`src/rtl/jtag_pkg.sv`:
```
// rtl/jtag_pkg.sv - shared JTAG-to-AXI types and widths
package jtag_pkg;

  localparam int AFIFO_DEPTH = 4;
  localparam int SLOTS_W     = $clog2(AFIFO_DEPTH + 1);

  typedef struct packed {
    logic [31:0] addr;
    logic [31:0] data;
    logic [3:0]  strb;
    logic        write;
    logic [2:0]  size;
  } s_axi_jtag_info_t;

endpackage

```
`src/rtl/jtag_axi_req_buffer.sv`:
```
// rtl/jtag_axi_req_buffer.sv - first-word-fall-through request FIFO between JTAG data registers and AXI master
module jtag_axi_req_buffer
  import jtag_pkg::*;
#(
  parameter int FIFO_DEPTH = 4
) (
  input  logic                 tck,
  input  logic                 trstn,
  input  logic                 req_new_i,
  input  s_axi_jtag_info_t     axi_info_i,
  input  logic                 clear_i,
  output logic                 req_valid_o,
  input  logic                 req_ready_i,
  output s_axi_jtag_info_t     req_info_o,
  output logic [SLOTS_W-1:0]   fifo_slots_o,
  output logic                 overflow_o,
  output logic [7:0]           req_cnt_o
);

  localparam int PTR_W = $clog2(FIFO_DEPTH);

  s_axi_jtag_info_t     r_mem [FIFO_DEPTH];
  logic [PTR_W:0]       r_wr_ptr;
  logic [PTR_W:0]       r_rd_ptr;
  logic [SLOTS_W-1:0]   r_slots;
  logic                 r_overflow;
  logic [7:0]           r_req_cnt;

  logic [PTR_W:0]       w_count;
  logic [PTR_W:0]       w_count_nxt;
  logic                 w_empty;
  logic                 w_full;
  logic                 w_pop;
  logic                 w_push;
  logic                 w_drop;

  // Extra pointer bit distinguishes full (MSBs differ) from empty (equal).
  assign w_count     = r_wr_ptr - r_rd_ptr;
  assign w_empty     = (r_wr_ptr == r_rd_ptr);
  assign w_full      = (r_wr_ptr[PTR_W] != r_rd_ptr[PTR_W]) &&
                       (r_wr_ptr[PTR_W-1:0] == r_rd_ptr[PTR_W-1:0]);
  assign w_pop       = !w_empty && req_ready_i;
  // A pop on the same edge frees the slot, so a push into a full FIFO is still accepted.
  assign w_push      = req_new_i && (!w_full || w_pop);
  assign w_drop      = req_new_i && !w_push;
  assign w_count_nxt = w_count + (PTR_W+1)'(w_push) - (PTR_W+1)'(w_pop);

  always_ff @(posedge tck) begin
    if (w_push && !clear_i) begin
      r_mem[r_wr_ptr[PTR_W-1:0]] <= axi_info_i;
    end
  end

  always_ff @(posedge tck or negedge trstn) begin
    if (!trstn) begin
      r_wr_ptr   <= '0;
      r_rd_ptr   <= '0;
      r_slots    <= SLOTS_W'(FIFO_DEPTH);
      r_overflow <= 1'b0;
      r_req_cnt  <= 8'd0;
    end else if (clear_i) begin
      r_wr_ptr   <= '0;
      r_rd_ptr   <= '0;
      r_slots    <= SLOTS_W'(FIFO_DEPTH);
      r_overflow <= 1'b0;
    end else begin
      if (w_push) begin
        r_wr_ptr  <= r_wr_ptr + 1'b1;
        r_req_cnt <= r_req_cnt + 8'd1;
      end
      if (w_pop) begin
        r_rd_ptr <= r_rd_ptr + 1'b1;
      end
      if (w_drop) begin
        r_overflow <= 1'b1;
      end
      r_slots <= SLOTS_W'(FIFO_DEPTH) - SLOTS_W'(w_count_nxt);
    end
  end

  // Storage is not reset; gating the head on empty keeps stale entries invisible.
  assign req_valid_o  = !w_empty;
  assign req_info_o   = w_empty ? '0 : r_mem[r_rd_ptr[PTR_W-1:0]];
  assign fifo_slots_o = r_slots;
  assign overflow_o   = r_overflow;
  assign req_cnt_o    = r_req_cnt;

endmodule

```
`config.mk`:
```
export PLATFORM = ihp-sg13g2
export DESIGN_NAME = jtag_axi_req_buffer
export DESIGN_NICKNAME = d
export VERILOG_FILES = /design/src/rtl/jtag_pkg.sv /design/src/rtl/jtag_axi_req_buffer.sv
export SDC_FILE = /design/constraint.sdc
export NUM_CORES = 1
export LEC_CHECK = 0
export BUFFER_PORTS_ARGS = -buffer_cell sg13g2_buf_2
export CAP_MARGIN = 20
export CELL_PAD_IN_SITES_DETAIL_PLACEMENT = 1
export CELL_PAD_IN_SITES_GLOBAL_PLACEMENT = 1
export CORE_UTILIZATION = 38
export DETAILED_ROUTE_END_ITERATION = 8
export PLACE_DENSITY_LB_ADDON = 0.1
export RECOVER_POWER = 100
export SYNTH_ARGS = -nofsm -noshare
export SYNTH_HDL_FRONTEND = slang
export SYNTH_SLANG_ARGS = --single-unit
export TNS_END_PERCENT = 20
```
`constraint.sdc`:
```
create_clock -name tck -period 1.6 [get_ports tck]
set_input_delay 0.24 -clock tck [delete_from_list [all_inputs] [get_ports tck]]
set_output_delay 0.24 -clock tck [all_outputs]
set_load 0.01 [all_outputs]
```
# After elaboration in Yosys (flattened, before gate mapping)

Memories as Yosys holds them, arrays and structs flattened.
Cells that the tools add are included.

Reduce and logical (&&, ||, !) cells: 14
Bitwise logic cells: 1
Equal/unequal tests: 3
Add/sub/neg operators: 7
Multiplexer cells: 10

Operator list:

| cell                                        | count |
|---|---|
| two-way mux 72 bit                          | 1 |
| two-way mux 3 bit                           | 5 |
| adder 8 x 1 -> 8 bit, second input constant | 1 |
| adder 3 x 1 -> 3 bit, second input constant | 2 |
| nonzero test 2 bit                          | 3 |
| logical AND 1 bit                           | 5 |
| zero test 1 bit                             | 4 |
| two-way mux 1 bit                           | 4 |
| adder 3 x 1 -> 3 bit                        | 1 |
| == test 3 bit                               | 1 |
| subtractor 3 x 1 -> 3 bit                   | 1 |
| subtractor 3 bit                            | 1 |
| subtractor 3 bit, first input constant      | 1 |
| == test 2 bit                               | 1 |
| AND reduction 2 bit                         | 1 |
| logical OR 1 bit                            | 1 |
| inequality test 1 bit                       | 1 |
| inverter 1 bit                              | 1 |

Logic and storage cells: 41
Memories: 1
Bits in registers: 18
Memory bits (writable): 288

Memories:

| name  | depth | bits a word | read ports | clocked after memory_dff | write ports | RTL line                  | source |
|---|---|---|---|---|---|---|---|
| r_mem | 4     | 72          | 1          | 0                        | 1           | jtag_axi_req_buffer.sv:22 | `s_axi_jtag_info_t r_mem [FIFO_DEPTH];` |

# Longest topological paths before layout

Word-level depth: 9
Gate-level depth with buffers: 11
Depth with buffers taken out: 5

# Least setup slack after synthesis

OpenSTA, ideal clock, no wires.

Kind: register -> register
From: register r_wr_ptr[1]
To: memory r_mem[0][0] (netlist bit)
Buffers on the path: 6
Clock period less this slack: 1.396 ns
Arrival time: 1.274 ns
Slack: 0.204 ns
Required time: 1.478 ns
Stages on the path, launching flop included: 12
Cells stage by stage: dfrbpq_1 buf_8 xnor2_1 buf_4 nand4_1 buf_4 nand3_1 buf_4 nand3b_1 buf_8 buf_16 mux2_1

Longest elaborated chain between the ends: 8

RTL lines:

| element                                              | RTL line                                             | source |
|---|---|---|
| start, declared                                      | jtag_axi_req_buffer.sv:23                            | `logic [PTR_W:0] r_wr_ptr;` |
| start signal, assigned                               | jtag_axi_req_buffer.sv:68                            | `r_wr_ptr <= r_wr_ptr + 1'b1;` |
| == test 3 bit or == test 2 bit (tied branches)       | jtag_axi_req_buffer.sv:39, jtag_axi_req_buffer.sv:41 |  |
| zero test 1 bit or logical AND 1 bit (tied branches) | jtag_axi_req_buffer.sv:42, jtag_axi_req_buffer.sv:40 |  |
| logical AND 1 bit or zero test 1 bit (tied branches) | jtag_axi_req_buffer.sv:42, jtag_axi_req_buffer.sv:44 |  |
| logical OR 1 bit                                     | jtag_axi_req_buffer.sv:44                            | `assign w_push = req_new_i && (!w_full \|\| w_pop);` |
| logical AND 1 bit                                    | jtag_axi_req_buffer.sv:44                            |  |
| logical AND 1 bit                                    | jtag_axi_req_buffer.sv:49                            | `if (w_push && !clear_i) begin` |
| two-way mux 1 bit                                    | jtag_axi_req_buffer.sv:49                            |  |
| two-way mux 1 bit (implied by the code)              | jtag_axi_req_buffer.sv:50                            | `r_mem[r_wr_ptr[PTR_W-1:0]] <= axi_info_i;` |
| end, declared                                        | jtag_axi_req_buffer.sv:22                            |  |

Parallel ways exist; a longest one is shown, timed or not.

==> flow_summary_export.csv <==
group,metric,value,unit
global_routing,grt_overflow,0,
global_routing,grt_pass1_wl,71100,um
clock_tree,hold_buffers,0,
floorplan,start_util,38.7,%
setup_path,worstSetupPathType,"reg2out",
worst_hold_path,whs_path_depth,2,
layout,insertedDiodeCount,0,
yosys,yosysWarnings,1,
clock_tree,path_clk_slew,0.03,ns
global_routing,grt_usage,6.94,%
placed_design,place_inst,1394,
clock_tree,cts_tree,"built",
layout,fin_nets,1528,
floorplan,core.rowCount,68,
detailed_routing,drt_pass1_iterations,4,
sta,finalSetupTns,0,ns
power_and_ir_drop,ir_drop,0.00851,V
detailed_routing,vias,8111,
setup_path,path_max_fanout,7,
placed_design,place_hpwl,35400,um
yosys,synth_seq_cells,306,
yosys,avgSynthCellArea,28.7,um^2
clock_tree,root_buffer,"buf_8",
floorplan,die_w,296,um
sta,rsz0062_at_grt,"yes",
layout,syn_to_final_growth,22.7,%
floorplan,die_h,296,um
worst_hold_path,min-delay-start,"axi_info_i[8]",
yosys,synthTopCellsByArea,"dfrbpq_1 (58%), mux2_1 (20%), mux4_1 (11%)",
global_routing,antenna_found_initial,0,
sta,drv_fanout,0,
placed_design,place_congestion,0.501,
placed_design,placed_area,29200,um^2
layout,regArea,15000,um^2
power_and_ir_drop,total_power,24.4,mW
yosys,netlist_area,25900,um^2
layout,drive_gt1_share,20.3,%
floorplan,die-area,87700,um^2
sta,post-route-period-util,95.0,%
placed_design,pre_cts_slack,0.00904,ns
flow_run,drv_cap,0,
layout,design_area,31800,um^2
floorplan,io_pins,162,
global_routing,grt_max_degree,9,
worst_hold_path,hold_class,"in2reg",
detailed_routing,vias_per_cell,5.59,
setup_path,r2r_end,"r_mem[3][51]",
sta,finClkSkew,0.00875,ns
layout,finalNonFillerCells,1451,
setup_path,cp.required,1.36,ns
setup_path,startpoint,"r_rd_ptr[0]",
yosys,synthMostInstantiatedCell,"dfrbpq_1",
yosys,synthFlopType,"dfrbpq_1",
sta,relSlewSlack,87.7,%
setup_path,r2r-start,"r_rd_ptr[0]",
power_and_ir_drop,total_leakage_power,2330,nW
sta,fmax,658,MHz
status,outcome,"finished, final reports clean",
detailed_routing,drt-initial-drc-count,201,
power_and_ir_drop,power-per-cell-area,768,nW/um^2
setup_path,cp-end-kind,"output port",
setup_path,critical_path_arrival,1.28,ns
placed_design,io_buffers,161,
yosys,synth_common_cells,"dfrbpq_1 (306), mux2_1 (290), and2_1 (78), mux4_1 (72), buf_8 (28)",
sta,finalHoldViolations,0,
yosys,synth.distinct_cells,30,
clock_tree,numCtsBuffers,48,
yosys,synth_top_area_share,57.8,%
sta,setup_violations,0,
yosys,synth_area_leader_cell,"dfrbpq_1",
floorplan,core-area,67000,um^2
clock_tree,cts_max_level,3,
sta,worst_pin_slew,0.310,ns
clock_tree,clk_path_buf_depth,3,
clock_tree,clock_sinks,306,
yosys,ys_seq_area_share,57.8,%
setup_path,ff2ff_setup_slack,0.09,ns
layout,multiInputGateArea,9590,um^2
clock_tree,clkLatencyLatePin,0.31,ns
floorplan,taps,0,
detailed_routing,wire_per_inst,32.2,um
global_routing,grt_pass1_vias,9467,
setup_path,cp-start-kind,"flop",
sta,min_period,1.52,ns
worst_hold_path,worstHoldEndpoint,"r_mem[3][8]",
detailed_routing,wirelength,46800,um
detailed_routing,drc_errors,0,
yosys,syn_inst,902,
layout,n_fill_cell,4042,
setup_path,rr_worst_depth,9,
detailed_routing,drtAntennaViolNets,0,
sta,finalMaxSlewViolations,0,
sta,layout_setup_ws,0.0798,ns
timing repair:
| action | CTS | global route |
|---|---|---|
| cloned | 0 | 0 |
| setup buffers | 4 | 3 |
| pin swaps | 3 | 4 |
| setup endpoints to repair | 73 | 320 |
| gates resized for setup | 42 | 54 |
layer usage:
layer	wire (um)	up-vias	part of all wire, %	global-route usage [%]
Metal1	-	4429	-	-
Metal4	114	0	0.24	0
Metal5	0	-	0	0
Metal2	24300	3663	52	15.9
Metal3	22300	19	48	12.2
cell type report:
cell class / instances / area share (%)
inverters: 7 / 0.131
tie cells: 288 / 6.57
multi-input cells: 520 / 30.1
flip-flops and latches: 306 / 47.1
clock buffers: 50 / 6.51
repair buffers: 280 / 9.51
sequential cells by signal, indices dropped and copies added, names as in the netlist:
signal	flops
req_cnt_o	8
fifo_slots_o	3
r_mem	288
r_wr_ptr	3
r_rd_ptr	3
overflow_o	1
where the power goes:
part | internal [mW] | switching, mW
combinational | 2.76 | 1.59
sequential | 13.0 | 0.679
clock | 4.12 | 2.25
total | 19.9 | 4.51
layout by cell type, fill, tap and decap left out, drive strengths merged:
cell / synthesis / final
inv: 7 / 7
nand3b: 2 / 2
buf: 68 / 330
xnor2: 11 / 11
a221oi: 6 / 6
nor3: 4 / 4
nand2b: 2 / 2
and3: 1 / 1
a21oi: 4 / 4
nor2b: 6 / 6
nand3: 6 / 6
nand2: 6 / 6
nand4: 3 / 3
a22oi: 2 / 2
mux4: 72 / 72
and4: 3 / 3
o21ai: 4 / 4
and2: 78 / 78
nor2: 14 / 14
dfrbpq: 306 / 306
xor2: 6 / 6
tiehi: 1 / 288
mux2: 290 / 290
worst max-delay path by stage:
stage,endpoint,slack [ns],depth (start not counted)
after floorplan,r_mem[0][0],0.20,11
after global placement,r_mem[2][12],0.006,8
after detailed placement,r_mem[2][5],0.009,8
after CTS,req_info_o[51],-0.01,5
after global routing,req_info_o[67],-0.06,8
final,req_info_o[58],0.08,6
kinds of logic after synthesis:
family | count (synthesis) | synth area share, %
multiplexers | 362 | 30.9
flip-flops | 306 | 57.8
AND/OR/NAND/NOR | 125 | 4.45
buffers and inverters | 75 | 5.18
XOR/XNOR | 17 | 0.952
AO/OA/AOI/OAI | 16 | 0.700
other | 1 | 0.0280
critical path, stage by stage, from the launching register on:
cell      delay, ns
dfrbpq_2       0.19
buf_8          0.10
buf_8          0.09
buf_4          0.16
mux4_1         0.26
and2_1         0.08
buf_2          0.08
per-stage QoR:
stage	hold WS, ns	util [%]
floorplan	0.286	-
global placement	0.270	43.6
detailed placement	0.276	43.6
CTS	0.110	47.1
global route	0.0964	47.5
finish	0.146	47.5
No activity file was read; power rests on OpenSTA's default activity.
